<file path="src/rtl/usb_tx_pkg.sv">
// Shared USB transmit-path definitions.
// Holds the bit-stuffing run length default and the stuffer state encoding,
// which the NRZI/EOP stages also import for debug visibility.
package usb_tx_pkg;

    // Consecutive 1s that force a stuff bit.
    localparam int unsigned RUN_LEN_DEFAULT = 6;

    typedef enum logic [1:0] {
        IDLE   = 2'd0,
        ACTIVE = 2'd1,
        STUFF  = 2'd2
    } stuff_state_t;

endpackage

</file>
<file path="src/rtl/run_counter.sv">
// Saturating counter of consecutive 1s in the bit stream.
// Ports:
//   clk, rst  - clock, synchronous active-high reset
//   en        - advance the counter this cycle
//   bit_in    - bit being consumed (1 extends the run, 0 breaks it)
//   clr       - force the count to zero (takes priority over bit_in when en)
//   cnt       - current run length, saturates at RUN_LEN
//   hit       - bit_in would complete a run of RUN_LEN 1s
module run_counter
    import usb_tx_pkg::*;
#(
    parameter int unsigned RUN_LEN = RUN_LEN_DEFAULT
) (
    input  logic                         clk,
    input  logic                         rst,
    input  logic                         en,
    input  logic                         bit_in,
    input  logic                         clr,
    output logic [$clog2(RUN_LEN+1)-1:0] cnt,
    output logic                         hit
);

    localparam int unsigned CW = $clog2(RUN_LEN + 1);
    localparam logic [CW-1:0] HitVal = CW'(RUN_LEN - 1);
    localparam logic [CW-1:0] MaxVal = CW'(RUN_LEN);

    logic [CW-1:0] cnt_q, cnt_d;

    assign hit = (cnt_q == HitVal) & bit_in;
    assign cnt = cnt_q;

    always_comb begin
        cnt_d = cnt_q;
        if (en) begin
            if (clr || !bit_in) begin
                cnt_d = '0;
            end else if (cnt_q != MaxVal) begin
                cnt_d = cnt_q + 1'b1;
            end
        end
    end

    always_ff @(posedge clk) begin
        if (rst) begin
            cnt_q <= '0;
        end else begin
            cnt_q <= cnt_d;
        end
    end

endmodule

</file>
<file path="src/rtl/bit_stuffer.sv">
// USB transmit bit-stuffing stage: inserts a 0 after every RUN_LEN consecutive
// 1s, with a single output register stage and per-packet stuff-bit count.
// Ports:
//   clk, rst              - clock, synchronous active-high reset
//   in_valid/in_bit/in_last, in_ready   - upstream serial bit stream
//   out_valid/out_bit/out_last, out_ready - stuffed stream to the NRZI encoder
//   pkt_stuffed           - stuff bits inserted in the current/most recent packet
module bit_stuffer
    import usb_tx_pkg::*;
#(
    parameter int unsigned RUN_LEN = RUN_LEN_DEFAULT,
    parameter int unsigned CNT_W   = 8
) (
    input  logic             clk,
    input  logic             rst,
    input  logic             in_valid,
    input  logic             in_bit,
    input  logic             in_last,
    output logic             in_ready,
    output logic             out_valid,
    output logic             out_bit,
    output logic             out_last,
    input  logic             out_ready,
    output logic [CNT_W-1:0] pkt_stuffed
);

    localparam int unsigned CW = $clog2(RUN_LEN + 1);

    stuff_state_t     state_q, state_d;
    logic             out_valid_q, out_valid_d;
    logic             out_bit_q, out_bit_d;
    logic             out_last_q, out_last_d;
    logic             pend_last_q, pend_last_d;
    logic [CNT_W-1:0] pkt_stuffed_q, pkt_stuffed_d;

    logic          slot_free;
    logic          stuff_pending;
    logic          accept;
    logic          run_hit;
    logic [CW-1:0] ones_cnt;

    assign slot_free     = ~out_valid_q | out_ready;
    assign stuff_pending = (state_q == STUFF);
    assign in_ready      = slot_free & ~stuff_pending & ~rst;
    assign accept        = in_valid & in_ready;

    // The stuff bit clears the run; a non-stuffing last bit also ends it.
    run_counter #(
        .RUN_LEN (RUN_LEN)
    ) u_run_counter (
        .clk    (clk),
        .rst    (rst),
        .en     (slot_free & (stuff_pending | accept)),
        .bit_in (in_bit),
        .clr    (stuff_pending | (in_last & ~run_hit)),
        .cnt    (ones_cnt),
        .hit    (run_hit)
    );

    always_comb begin
        state_d       = state_q;
        out_valid_d   = out_valid_q;
        out_bit_d     = out_bit_q;
        out_last_d    = out_last_q;
        pend_last_d   = pend_last_q;
        pkt_stuffed_d = pkt_stuffed_q;

        if (slot_free) begin
            if (stuff_pending) begin
                out_valid_d = 1'b1;
                out_bit_d   = 1'b0;
                out_last_d  = pend_last_q;
                if (pkt_stuffed_q != '1) begin
                    pkt_stuffed_d = pkt_stuffed_q + 1'b1;
                end
                state_d = pend_last_q ? IDLE : ACTIVE;
            end else if (accept) begin
                out_valid_d = 1'b1;
                out_bit_d   = in_bit;
                // First bit of a new packet restarts the count.
                if (state_q == IDLE) begin
                    pkt_stuffed_d = '0;
                end
                if (run_hit) begin
                    // Hold back the packet end until the stuff 0 goes out.
                    pend_last_d = in_last;
                    out_last_d  = 1'b0;
                    state_d     = STUFF;
                end else begin
                    out_last_d = in_last;
                    state_d    = in_last ? IDLE : ACTIVE;
                end
            end else begin
                out_valid_d = 1'b0;
            end
        end
    end

    always_ff @(posedge clk) begin
        if (rst) begin
            state_q       <= IDLE;
            out_valid_q   <= 1'b0;
            out_bit_q     <= 1'b0;
            out_last_q    <= 1'b0;
            pend_last_q   <= 1'b0;
            pkt_stuffed_q <= '0;
        end else begin
            state_q       <= state_d;
            out_valid_q   <= out_valid_d;
            out_bit_q     <= out_bit_d;
            out_last_q    <= out_last_d;
            pend_last_q   <= pend_last_d;
            pkt_stuffed_q <= pkt_stuffed_d;
        end
    end

    assign out_valid   = out_valid_q;
    assign out_bit     = out_bit_q;
    assign out_last    = out_last_q;
    assign pkt_stuffed = pkt_stuffed_q;

    // A pending stuff bit always follows a completed run.
    a_stuff_after_run : assert property (@(posedge clk) disable iff (rst)
        stuff_pending |-> (ones_cnt == CW'(RUN_LEN)));

endmodule

</file>
<file path="config.mk">
export PLATFORM = asap7
export DESIGN_NAME = bit_stuffer
export DESIGN_NICKNAME = d
export VERILOG_FILES = /design/src/rtl/usb_tx_pkg.sv /design/src/rtl/run_counter.sv /design/src/rtl/bit_stuffer.sv
export SDC_FILE = /design/constraint.sdc
export NUM_CORES = 1
export LEC_CHECK = 0
export BUFFER_PORTS_ARGS = -buffer_cell BUFx2_ASAP7_75t_R
export CAP_MARGIN = 20
export CORE_MARGIN = 1
export CORE_UTILIZATION = 40
export CORNER = BC
export DETAILED_ROUTE_END_ITERATION = 10
export HOLD_SLACK_MARGIN = 3.0
export PLACE_DENSITY = 0.6
export REMOVE_ABC_BUFFERS = 1
export SYNTH_ARGS = -nofsm -noshare
export SYNTH_HDL_FRONTEND = slang
export SYNTH_SLANG_ARGS = --single-unit
</file>
<file path="constraint.sdc">
# times in ps, capacitances in fF
create_clock -name clk -period 339 [get_ports clk]
set_input_delay 33.9 -clock clk [delete_from_list [all_inputs] [get_ports clk]]
set_output_delay 33.9 -clock clk [all_outputs]
set_load 2 [all_outputs]
</file>
<file path="asap7_excerpts/config.mk">
# Excerpt of asap7/config.mk
# The design's config.mk overrides what is set with ?=.
export DONT_USE_CELLS          = *x1p*_ASAP7* *xp*_ASAP7*
export DONT_USE_CELLS          += SDF* ICG*
export IO_PLACER_H             ?= M4
export IO_PLACER_V             ?= M5
export PLACE_DENSITY ?= 0.60
export MIN_ROUTING_LAYER       ?= M2
export MIN_CLK_ROUTING_LAYER   ?= M4
export MAX_ROUTING_LAYER       ?= M7
</file>
<file path="asap7_excerpts/tech.lef">
# Excerpt of asap7/lef/asap7_tech_1x_201209.lef
LAYER M1
  TYPE ROUTING ;
  DIRECTION VERTICAL ;
  PITCH 0.036 ;
  WIDTH 0.018 ;
END M1
LAYER M2
  TYPE ROUTING ;
  DIRECTION HORIZONTAL ;
  WIDTH 0.018 ;
  PITCH 0.045 0.036 ;
END M2
LAYER M3
  TYPE ROUTING ;
  DIRECTION VERTICAL ;
  PITCH 0.036 ;
  WIDTH 0.018 ;
END M3
LAYER M4
  TYPE ROUTING ;
  DIRECTION HORIZONTAL ;
  PITCH 0.048 ;
  WIDTH 0.024 ;
END M4
LAYER M5
  TYPE ROUTING ;
  DIRECTION VERTICAL ;
  PITCH 0.048 ;
  WIDTH 0.024 ;
END M5
LAYER M6
  TYPE ROUTING ;
  DIRECTION HORIZONTAL ;
  PITCH 0.064 ;
  WIDTH 0.032 ;
END M6
LAYER M7
  TYPE ROUTING ;
  DIRECTION VERTICAL ;
  PITCH 0.064 ;
  WIDTH 0.032 ;
  TYPE ROUTING ;
  DIRECTION VERTICAL ;
END M7
# Excerpt of asap7/lef/asap7sc7p5t_28_R_1x_220121a.lef
SITE asap7sc7p5t
  CLASS CORE ;
  SIZE 0.054 BY 0.270 ;
END asap7sc7p5t
</file>
<file path="asap7_excerpts/setRC.tcl">
# Excerpt of asap7/setRC.tcl
# Resistance in kohm and capacitance in fF, per um of wire. Final timing uses extracted values instead.
set_layer_rc -layer M2 -resistance 4.62311E-02 -capacitance 1.84542E-01
set_layer_rc -layer M3 -resistance 3.63251E-02 -capacitance 1.53955E-01
set_layer_rc -layer M4 -resistance 2.03083E-02 -capacitance 1.89434E-01
set_layer_rc -layer M5 -resistance 1.93005E-02 -capacitance 1.71593E-01
set_layer_rc -layer M6 -resistance 1.18619E-02 -capacitance 1.76146E-01
set_layer_rc -layer M7 -resistance 1.25311E-02 -capacitance 1.47030E-01
set_wire_rc -signal -resistance 3.23151E-02 -capacitance 1.73323E-01
set_wire_rc -clock -resistance 5.13971E-02 -capacitance 1.44549E-01
</file>
<file path="asap7_excerpts/cells.lib">
/* Parts of the Liberty data used for synthesis and timing (excerpt, values as in the source). It
   holds, for a selection of cell families, the type with the most instances after synthesis of run
   1. Some cells of the worst setup path after synthesis of run 1 are included. Some of that path's
   arcs have their delay table, with only the index points near the path's slews and loads. Of an
   arc's conditions, only those that set its delay on the path are kept. Units and nominal
   conditions, the same in each file, are given once. Other cells, attributes and tables are
   omitted. */
/* asap7/lib/NLDM/asap7sc7p5t_AO_RVT_FF_nldm_211120.lib.gz */
library (asap7sc7p5t_AO_RVT_FF_nldm_211120) {
  delay_model : table_lookup;
  capacitive_load_unit (1,ff);
  leakage_power_unit : "1pW";
  time_unit : "1ps";
  voltage_unit : "1V";
  input_threshold_pct_fall : 50;
  input_threshold_pct_rise : 50;
  nom_temperature : 0;
  nom_voltage : 0.77;
  output_threshold_pct_fall : 50;
  output_threshold_pct_rise : 50;
  slew_lower_threshold_pct_fall : 10;
  slew_lower_threshold_pct_rise : 10;
  slew_upper_threshold_pct_fall : 90;
  slew_upper_threshold_pct_rise : 90;
  operating_conditions (PVT_0P77V_0C) {
    process : 1;
    temperature : 0;
    voltage : 0.77;
  }
  lu_table_template (delay_template_7x7_x1) {
    variable_1 : input_net_transition;
    variable_2 : total_output_net_capacitance;
  }
  cell (AO21x1_ASAP7_75t_R) {
    area : 0.08748;
    leakage_power () {
      value : 82.0151;
    }
    pin (Y) {
      direction : output;
      function : "(A1 * A2) + (B)";
      timing () {
        related_pin : "B";
        timing_sense : positive_unate;
        timing_type : combinational;
        when : "(!A1 * A2)";
        cell_rise (delay_template_7x7_x1) {
          index_1 ("20, 40, 80");
          index_2 ("0.72, 1.44");
          values ( \
            "13.9533, 16.1035", \
            "16.7949, 18.9545", \
            "20.3276, 22.5761" \
          );
        }
      }
    }
    pin (A1) {
      direction : input;
      capacitance : 0.620008;
      rise_capacitance : 0.620008;
      fall_capacitance : 0.611597;
    }
    pin (A2) {
      direction : input;
      capacitance : 0.634173;
      rise_capacitance : 0.634173;
      fall_capacitance : 0.634001;
    }
    pin (B) {
      direction : input;
      capacitance : 0.634463;
      rise_capacitance : 0.626818;
      fall_capacitance : 0.634463;
    }
  }
}
/* asap7/lib/NLDM/asap7sc7p5t_INVBUF_RVT_FF_nldm_220122.lib.gz */
library (asap7sc7p5t_INVBUF_RVT_FF_nldm_211120) {
  cell (INVx1_ASAP7_75t_R) {
    area : 0.04374;
    leakage_power () {
      value : 32.6162;
    }
    pin (Y) {
      direction : output;
      function : "!A";
    }
    pin (A) {
      direction : input;
      capacitance : 0.683716;
      rise_capacitance : 0.683678;
      fall_capacitance : 0.683716;
    }
  }
}
/* asap7/lib/NLDM/asap7sc7p5t_SIMPLE_RVT_FF_nldm_211120.lib.gz */
library (asap7sc7p5t_SIMPLE_RVT_FF_nldm_250407) {
  lu_table_template (delay_template_7x7) {
    variable_1 : input_net_transition;
    variable_2 : total_output_net_capacitance;
  }
  cell (NAND3x1_ASAP7_75t_R) {
    area : 0.16038;
    pin (Y) {
      direction : output;
      function : "(!A) + (!B) + (!C)";
      timing () {
        related_pin : "C";
        timing_sense : negative_unate;
        timing_type : combinational;
        cell_rise (delay_template_7x7) {
          index_1 ("10, 20, 40");
          index_2 ("2.88, 5.76, 11.52");
          values ( \
            "18.5541, 26.3416, 41.675", \
            "21.9882, 29.7872, 45.1398", \
            "28.7165, 36.8085, 52.1741" \
          );
        }
      }
    }
    pin (A) {
      direction : input;
      capacitance : 1.42068;
      rise_capacitance : 1.41627;
      fall_capacitance : 1.42068;
    }
    pin (B) {
      direction : input;
      capacitance : 1.38196;
      rise_capacitance : 1.38196;
      fall_capacitance : 1.33708;
    }
    pin (C) {
      direction : input;
      capacitance : 1.33341;
      rise_capacitance : 1.33341;
      fall_capacitance : 1.28371;
    }
  }
  cell (OR4x2_ASAP7_75t_R) {
    area : 0.11664;
    pin (Y) {
      direction : output;
      function : "(A) + (B) + (C) + (D)";
      timing () {
        related_pin : "C";
        timing_sense : positive_unate;
        timing_type : combinational;
        cell_fall (delay_template_7x7) {
          index_1 ("10, 20");
          index_2 ("2.88, 5.76, 11.52");
          values ( \
            "35.3186, 40.5636, 49.1541", \
            "37.0467, 42.2917, 50.8846" \
          );
        }
      }
    }
    pin (A) {
      direction : input;
      capacitance : 0.656953;
      rise_capacitance : 0.656953;
      fall_capacitance : 0.655805;
    }
    pin (B) {
      direction : input;
      capacitance : 0.61397;
      rise_capacitance : 0.602273;
      fall_capacitance : 0.61397;
    }
    pin (C) {
      direction : input;
      capacitance : 0.611683;
      rise_capacitance : 0.599487;
      fall_capacitance : 0.611683;
    }
    pin (D) {
      direction : input;
      capacitance : 0.629715;
      rise_capacitance : 0.616013;
      fall_capacitance : 0.629715;
    }
  }
}
/* asap7/lib/NLDM/asap7sc7p5t_SEQ_RVT_FF_nldm_220123.lib */
library (asap7sc7p5t_SEQ_RVT_FF_nldm_220123) {
  lu_table_template (delay_template_7x7) {
    variable_1 : input_net_transition;
    variable_2 : total_output_net_capacitance;
  }
  cell (DFFHQNx1_ASAP7_75t_R) {
    area : 0.2916;
    leakage_power () {
      value : 150.698;
    }
    pin (QN) {
      direction : output;
      function : "IQN";
      timing () {
        related_pin : "CLK";
        timing_sense : non_unate;
        timing_type : rising_edge;
        cell_fall (delay_template_7x7) {
          index_1 ("5, 10");
          index_2 ("2.88, 5.76");
          values ( \
            "41.5655, 50.4255", \
            "43.095, 51.954" \
          );
        }
      }
    }
    pin (CLK) {
      direction : input;
      capacitance : 0.52201;
      rise_capacitance : 0.517449;
      fall_capacitance : 0.52201;
    }
    pin (D) {
      direction : input;
      capacitance : 0.62135;
      rise_capacitance : 0.62135;
      fall_capacitance : 0.619256;
    }
    ff (IQN,IQNN) {
      clocked_on : "CLK";
      next_state : "!D";
    }
  }
}
</file>
# The excerpt's cells in the synthesized netlist of run 1
# synth_cells_by_type
cell_type	count	total_area_um2
INVx1	20	0.875
DFFHQNx1	17	4.957
AO21x1	11	0.962
OR4x2	3	0.350
NAND3x1	2	0.321
types not in the excerpt (21)	68	6.940
all cells	121	14.405

# Slew, load and delay along the worst setup path after synthesis of run 1
# Ideal clock, no wire load.
# synth_path_start
kind	register to register
launch_clock_arrival_ps	0.0
# synth_path_arcs
cell_type	pins	edges	in_slew_ps	load_cap_fF	cell_delay_ps
DFFHQNx1	CLK to QN	rise to fall	0.0	4.91	46.3
OR4x2	B to Y	fall to fall	34.2	3.90	41.2
OR4x2	C to Y	fall to fall	18.8	3.91	38.7
NAND3x1	C to Y	fall to rise	18.6	3.65	23.6
AO21x1	B to Y	rise to rise	32.8	0.52	15.2
AO32x1	A3 to Y	rise to rise	7.2	0.62	17.1
# synth_capture
t_arrival_ps	182.1
t_required_ps	323.6
setup_slack_ps	141.5

==> flow_metrics.tcl, run 1 <==
set metrics [dict create \
    post_synth.cell_area_avg_um2 0.119 \
    timing.critical_path.slowest_cell_delay_ps 55 \
    cts.sinks 17 \
    power_w 0.000135 \
    worst-slew-pin-transition_ps 58.6 \
    post_synth_most_frequent_cells "INVx1_ASAP7_75t_R, DFFHQNx1_ASAP7_75t_R, AO21x1_ASAP7_75t_R, OR3x1_ASAP7_75t_R, NAND2x1_ASAP7_75t_R" \
    share_clk_of_total_power_pct 29.3 \
    p_sw_w 0.0000352 \
    detailedRoute.firstPassIterationCount 2 \
    min-delay-path-class "input pin to flip-flop" \
    number_of_global_route_vias_before_repair 1100 \
    cellInternalPower_w 0.0000998 \
    grt_max_degree 14 \
    power.combinational.fraction_pct 12.9 \
    yosys_warnings 1 \
    outcome "completed" \
    rsz_0062_raised_after_global_routing "false" \
    ioPinCount 18 \
    yosys.area.top_type "DFFHQNx1_ASAP7_75t_R" \
    p_per_area_nw_per_um2 7970 \
    wl_m2_um 108 \
    cts_hold_repair.buffers 0 \
    syn-cell-area_um2 14.4 \
    cts_tree "built" \
    setup_viol 0 \
    drt-initial-drc-count 15 \
    synth.most_common_cell "INVx1_ASAP7_75t_R" \
    end_kind "flip-flop" \
    wl_cell_um 1.54 \
    drc 0 \
    totalNegativeSetupSlack_ps 0 \
    p_sw_share_pct 26.1 \
    synth_register_bits 17 \
    seq_area_frac_synth_pct 34.4 \
    final_max_slew_viol_count 0 \
    dp_slack_ps 114 \
    floorplan.die_area_um2 64.0 \
    timing.critical_path.required_ps 365 \
    drive_above_1_share_pct 27.3 \
    timing.hold.worst.start "rst" \
    postCtsSetupRepairBufs 0 \
    grt.overflow.total 0 \
    timing.critical_path.from "pkt_stuffed[0]$_SDFFE_PP0P_" \
    initial_standard_cell_utilization_of_the_core_pct 42.8 \
    tritoncts.num_buffers 3 \
    clock_latency_ps 33 \
    clockRootBuffer "BUFx2_ASAP7_75t_R" \
    cp_slowest_cell "DFFHQNx1_ASAP7_75t_R" \
    antenna_cells_inserted 0 \
    nets 146 \
    timing.critical_path.fanout_max 7 \
    timing.critical_path.arrival_ps 234 \
    max-slew-margin-rel_pct 81.7 \
    post_synth_main_area_contributors "DFFHQNx1_ASAP7_75t_R, AO21x1_ASAP7_75t_R, OR3x1_ASAP7_75t_R" \
    chipWidth_um 8.00 \
    max_clock_freq_mhz 4810 \
    crit_path_frequent_cell "OR4x2_ASAP7_75t_R" \
    core_region_area_um2 33.7 \
    port_buffers 17 \
    post_cts.resized_instances 0 \
    unique_cell_type_count_in_the_yosys_netlist 26 \
    m3WireLength_um 141 \
    async_flop_share_pct 0 \
    gp_congestion 0.471 \
    min_period_over_period_pct 61.4 \
    cts_buffer_depth 2 \
    layout_min_cycle_time_ps 208 \
    detailroute.via_count 1127 \
    wire_length_of_the_first_global_routing_pass_um 473 \
    post-synth-top-area-fraction_pct 34.4 \
    wl_um 278 \
    static-leakage-power_nw 9.95 \
    timing.clock.skew_ps 2.42 \
    m4RoutedLength_um 20 \
    viasPerCell 6.23 \
    top_layer "M5" \
    critical_path_class "flip-flop to flip-flop" \
    clk_pin_slew_worst_setup_hold_paths_ps 22 \
    level_count_of_the_clock_h_tree 1 \
    antenna_violating_nets_post_route 0 \
    dieHeight_um 8.00 \
    setup_ws_ps 131 \
    path_cells "OR4x2, OR4x2, NAND3x1, AO21x1, AO32x1" \
    num_rows 21 \
    maxCapViolCount 0 \
    netlist_instances 121 \
    hpwlAfterDp_um 221 \
    worst_r2r_startpoint "pkt_stuffed[0]$_SDFFE_PP0P_" \
    layout-area-overhead-vs-synth_pct 17.6 \
    global_route.usage.total_pct 5.57 \
    setup.worst_path.start_class "flip-flop" \
    timing.final.hold_violations 0 \
    ys_dominant_reg_cell "DFFHQNx1_ASAP7_75t_R" \
    vdd.ir_drop.worst_v 0.00185 \
    seq_power_share_pct 57.8 \
]
## final timing paths
kind              slack [ps]                           to  cells past startpoint
hold reg to reg           49      state_q[1]$_SDFFE_PP0P_                      2
hold / removal            20  pkt_stuffed[4]$_SDFFE_PP0P_                      2
setup / recovery         131  pkt_stuffed[3]$_SDFFE_PP0P_                      5
setup reg to reg         131  pkt_stuffed[3]$_SDFFE_PP0P_                      5
## cell type report
type,count,area [µm²]
Clock buffer,4,0.292
Fill cell,193,16.7
Inverter,20,0.875
Multi-Input combinational cell,81,8.35
Sequential cell,17,4.96
Tap cell,42,1.22
Timing Repair Buffer,17,1.24
## layout by cell type, fill, tap and decap left out
cell type | Yosys | final
AND2x2_ASAP7_75t_R | 5 | 5
AND2x4_ASAP7_75t_R | 1 | 1
AND3x1_ASAP7_75t_R | 3 | 3
AND3x2_ASAP7_75t_R | 1 | 1
AND4x1_ASAP7_75t_R | 2 | 2
AND4x2_ASAP7_75t_R | 1 | 1
AND5x1_ASAP7_75t_R | 1 | 1
AO21x1_ASAP7_75t_R | 11 | 11
AO221x1_ASAP7_75t_R | 2 | 2
AO22x1_ASAP7_75t_R | 1 | 1
AO32x1_ASAP7_75t_R | 2 | 2
AOI21x1_ASAP7_75t_R | 6 | 6
BUFx2_ASAP7_75t_R | 3 | 21
DFFHQNx1_ASAP7_75t_R | 17 | 17
INVx1_ASAP7_75t_R | 20 | 20
NAND2x1_ASAP7_75t_R | 7 | 7
NAND3x1_ASAP7_75t_R | 2 | 2
NOR2x1_ASAP7_75t_R | 6 | 6
OA211x2_ASAP7_75t_R | 4 | 4
OA221x2_ASAP7_75t_R | 1 | 1
OAI21x1_ASAP7_75t_R | 2 | 2
OR2x2_ASAP7_75t_R | 1 | 1
OR3x1_ASAP7_75t_R | 11 | 11
OR4x1_ASAP7_75t_R | 5 | 5
OR4x2_ASAP7_75t_R | 3 | 3
OR5x1_ASAP7_75t_R | 3 | 3
## critical path, delay by kind of cell (launching register included)
| family | cells | cell delay (ps) |
|---|---|---|
| AOI/OAI and AO/OA | 2 | 34 |
| and+or+nand+nor | 3 | 111 |
| DFF | 1 | 55 |
## flip-flops by register name, summed over array words and instances (netlist names)
name	flops
out_bit	1
pend_last_q	1
out_valid	1
state_q	2
u_run_counter.cnt	3
pkt_stuffed	8
out_last	1
## per-layer routing
| layer | vias up | GRT usage (%) |
|---|---|---|
| M1 | 470 | - |
| M2 | 605 | 11.3 |
| M3 | 42 | 11.9 |
| M4 | 10 | 1.82 |
| M5 | 0 | 2.04 |
| M6 | 0 | 0 |
| M7 | - | 0 |
## metrics by stage
step	std cells	utilization, %	area (µm²)	hold slack (ps)
CTS	181	50.3	16.9	19.9
global placement	177	49.4	16.7	49.2
floorplan	118	-	14.2	28.6
global route	181	50.3	16.9	20.9
detailed placement	177	49.4	16.7	47.8
finish	181	50.3	16.9	20.0
## power groups by stage
stage | Sequential (W) | Combinational, W | Clock [W]
floorplan | 0.0000809 | 0.0000120 | 0
global placement | 0.0000810 | 0.0000174 | 0
detailed placement | 0.0000810 | 0.0000175 | 0
CTS | 0.0000780 | 0.0000175 | 0.0000404
global route | 0.0000781 | 0.0000183 | 0.0000424
finish | 0.0000780 | 0.0000174 | 0.0000395
## logic make-up after synthesis
logic type / synth area share [%]
AOI/OAI and AO/OA: 22.6
and+or+nand+nor: 35.4
DFF: 34.4
buffers and inverters: 7.59
Power figures use the tool's default switching activity.
==> run 2: changes to the inputs <==
ABC_AREA = 1   (was default)
clock period = 210 ps   (was 339 ps; I/O delays follow)
==> run 2 against run 1 <==
  * Sequential power grew 65%
  * Design area grew 20%
  * Global-route usage shrank 0.11 points
  * Non-clock buffer count grew 4
  * Critical path type is now flip-flop to output pin
  * Critical endpoint is now in_ready
  * Highest routed layer unchanged
==> flow_metrics.tcl, run 2 <==
set metrics [dict create \
    timing.critical_path.max_delay_family "buffers and inverters" \
    timing.reg2reg.worst_path_depth 8 \
    gp_congestion 0.501 \
    top_library_cells_by_usage_in_the_layout_fill_and_taps_aside "NAND2x1_ASAP7_75t_R, BUFx2_ASAP7_75t_R, INVx1_ASAP7_75t_R, NOR2x1_ASAP7_75t_R, DFFHQNx1_ASAP7_75t_R" \
    grt.overflow.total 0 \
    core_region_area_um2 42.3 \
    timing.critical_path.buf_inv 3 \
    ioPinCount 18 \
    post_cts.resized_instances 0 \
    post_synth_main_area_contributors "DFFHQNx1_ASAP7_75t_R, NAND2x1_ASAP7_75t_R, AOI21x1_ASAP7_75t_R" \
    vdd.ir_drop.worst_v 0.00227 \
    drt-initial-drc-count 4 \
    final_max_slew_viol_count 0 \
    ys_dominant_reg_cell "DFFHQNx1_ASAP7_75t_R" \
    worst_r2r_startpoint "state_q[0]$_SDFFE_PP0P_" \
    layout-area-overhead-vs-synth_pct 17.1 \
    tritoncts.num_buffers 3 \
    detailroute.via_count 1202 \
    antenna_violating_nets_post_route 0 \
    clockRootBuffer "BUFx2_ASAP7_75t_R" \
    min_period_over_period_pct 95.6 \
    outcome "completed" \
    cts_tree "built" \
    nets 174 \
    cts.sinks 17 \
    port_buffers 17 \
    max_clock_freq_mhz 4980 \
    chipWidth_um 8.57 \
    async_flop_share_pct 0 \
    worstReg2RegEnd "state_q[0]$_SDFFE_PP0P_" \
    timing.critical_path.required_ps 189 \
    level_count_of_the_clock_h_tree 1 \
    cts_hold_repair.buffers 0 \
    global_route.usage.total_pct 5.46 \
    cp_slowest_cell "DFFHQNx2_ASAP7_75t_R" \
    grt_max_degree 14 \
    max-slew-margin-rel_pct 87.6 \
    wl_um 303 \
    endpoint "in_ready" \
    critical_path_class "flip-flop to output pin" \
    max_ffs_per_register 8 \
    static-leakage-power_nw 11.6 \
    total_number_of_cells_along_the_worst_setup_path 5 \
    yosys_warnings 1 \
    dieHeight_um 8.57 \
    syn-cell-area_um2 17.3 \
    p_per_area_nw_per_um2 11600 \
    wl_cell_um 1.41 \
    clk_pin_slew_worst_setup_hold_paths_ps 22 \
    setup.worst_path.start_class "flip-flop" \
    post_synth_most_frequent_cells "NAND2x1_ASAP7_75t_R, INVx1_ASAP7_75t_R, NOR2x1_ASAP7_75t_R, DFFHQNx1_ASAP7_75t_R, AOI21x1_ASAP7_75t_R" \
    hold_ws_ps 11.0 \
    wire_length_of_the_first_global_routing_pass_um 519 \
    unique_cell_type_count_in_the_yosys_netlist 27 \
    worst-slew-pin-transition_ps 39.8 \
    dp.cells 211 \
    netlist_instances 146 \
    timing.clock.skew_ps 2.25 \
    post_synth.cell_area_avg_um2 0.118 \
    synth.most_common_cell "NAND2x1_ASAP7_75t_R" \
    postCtsSetupRepairBufs 0 \
    drive_above_1_share_pct 29.3 \
    viasPerCell 5.59 \
    timing.critical_path.from "state_q[0]$_SDFFE_PP0P_" \
    number_of_global_route_vias_before_repair 1131 \
    totalNegativeSetupSlack_ps 0 \
    synth_register_bits 17 \
    clock_latency_ps 33 \
    seq_area_frac_synth_pct 28.7 \
    final_cells 215 \
    fillCellCount 245 \
    maxCapViolCount 0 \
    timing.critical_path.fanout_max 6 \
    detailedRoute.firstPassIterationCount 3 \
    layout_min_cycle_time_ps 201 \
    floorplan.die_area_um2 73.5 \
    setup_viol 0 \
    hpwlAfterDp_um 247 \
    drc 0 \
    regToRegSetupSlack_ps 25 \
    rsz_0062_raised_after_global_routing "false" \
    cts_buffer_depth 2 \
    yosys.area.top_type "DFFHQNx1_ASAP7_75t_R" \
    post-synth-top-area-fraction_pct 28.7 \
    antenna_cells_inserted 0 \
    timing.critical_path.arrival_ps 180 \
    timing.final.hold_violations 0 \
    num_rows 24 \
    end_kind "output pin" \
    timing.critical_path.slowest_cell_delay_ps 52 \
    path_cells "INVx2, NOR2x2, INVx1, AND3x1, BUFx2" \
    min-delay-path-class "input pin to flip-flop" \
    initial_standard_cell_utilization_of_the_core_pct 40.8 \
]
-- run 2: changes by cell type after synthesis, sizes merged, moves of 5 or more --
| cell | before | now |
|---|---|---|
| OAI21 | 2 | 14 |
| AOI21 | 6 | 15 |
| AO21 | 11 | 2 |
| OA21 | 0 | 5 |
| INV | 20 | 25 |
| NAND2 | 7 | 22 |
| OR4 | 8 | 1 |
| NOR2 | 6 | 21 |
| OR3 | 11 | 1 |
-- run 2: metal layers --
| metal | up-vias | wire length (µm) | global-route usage [%] |
|---|---|---|---|
| M1 | 507 | - | - |
| M2 | 639 | 120 | 11.8 |
| M3 | 41 | 151 | 10.7 |
| M4 | 15 | 16 | 1.43 |
| M5 | 0 | 14 | 2.53 |
| M6 | 0 | 0 | 0 |
| M7 | - | 0 | 0 |
-- run 2: worst min-delay path by stage --
stage | startpoint | endpoint | slack [ps] | depth (start not counted)
floorplan | rst | pend_last_q$_SDFFE_PP0P_ | 16 | 1
global placement | out_last$_SDFFE_PP0P_ | out_last$_SDFFE_PP0P_ | 36 | 1
detailed placement | out_bit$_SDFFE_PP0P_ | out_bit$_SDFFE_PP0P_ | 36 | 1
CTS | in_bit | state_q[1]$_SDFFE_PP0P_ | 10 | 3
global route | in_bit | state_q[1]$_SDFFE_PP0P_ | 11 | 3
finish | in_bit | state_q[1]$_SDFFE_PP0P_ | 11 | 3
-- run 2: kinds of logic (layout without fill, tap and decap cells) --
group | after synthesis | after routing | synth area share (%)
buffers and inverters | 29 | 50 | 8.77
AO/OA/AOI/OAI | 41 | 41 | 28.6
XOR/XNOR | 4 | 4 | 3.71
flip-flops | 17 | 17 | 28.7
AND/OR/NAND/NOR | 55 | 55 | 30.3
-- run 2: layout make-up --
cell class	instances	area [µm²]	share of cell area, %
sequential	17	4.97	24.6
timing repair buffer	21	1.59	7.85
inverter	25	1.18	5.83
tap	48	1.40	6.91
clock buffer	4	0.292	1.44
multi-input combinational	100	10.8	53.4
-- run 2: metrics by stage --
step / utilization [%] / power [W] / instance area [µm²] / setup slack [ps]
final: 47.8 / 0.000235 / 20.3 / 9.20
after CTS: 47.8 / 0.000238 / 20.2 / 6.08
after global routing: 47.8 / 0.000243 / 20.3 / 0.736
after global placement: 47.1 / 0.000174 / 19.9 / 25.2
after detailed placement: 47.1 / 0.000174 / 19.9 / 21.2
after floorplan: - / 0.000162 / 17.0 / -19.3
-- run 2: worst reg2reg max path: stages (launching register included) --
cell,delay (ps)
DFFHQNx2_ASAP7_75t_R,51
INVx2_ASAP7_75t_R,14
NOR2x2_ASAP7_75t_R,16
AO31x2_ASAP7_75t_R,23
NAND2x1_ASAP7_75t_R,13
BUFx3_ASAP7_75t_R,25
INVx1_ASAP7_75t_R,16
NAND2x1_ASAP7_75t_R,10
AOI21x1_ASAP7_75t_R,9
-- run 2: power breakdown --
| group | internal (W) | switching, W | total (W) |
|---|---|---|---|
| logic | 0.0000149 | 0.0000255 | 0.0000405 |
| registers | 0.000125 | 0.00000333 | 0.000129 |
| clock network | 0.0000255 | 0.0000408 | 0.0000663 |
| total | 0.000166 | 0.0000697 | 0.000235 |
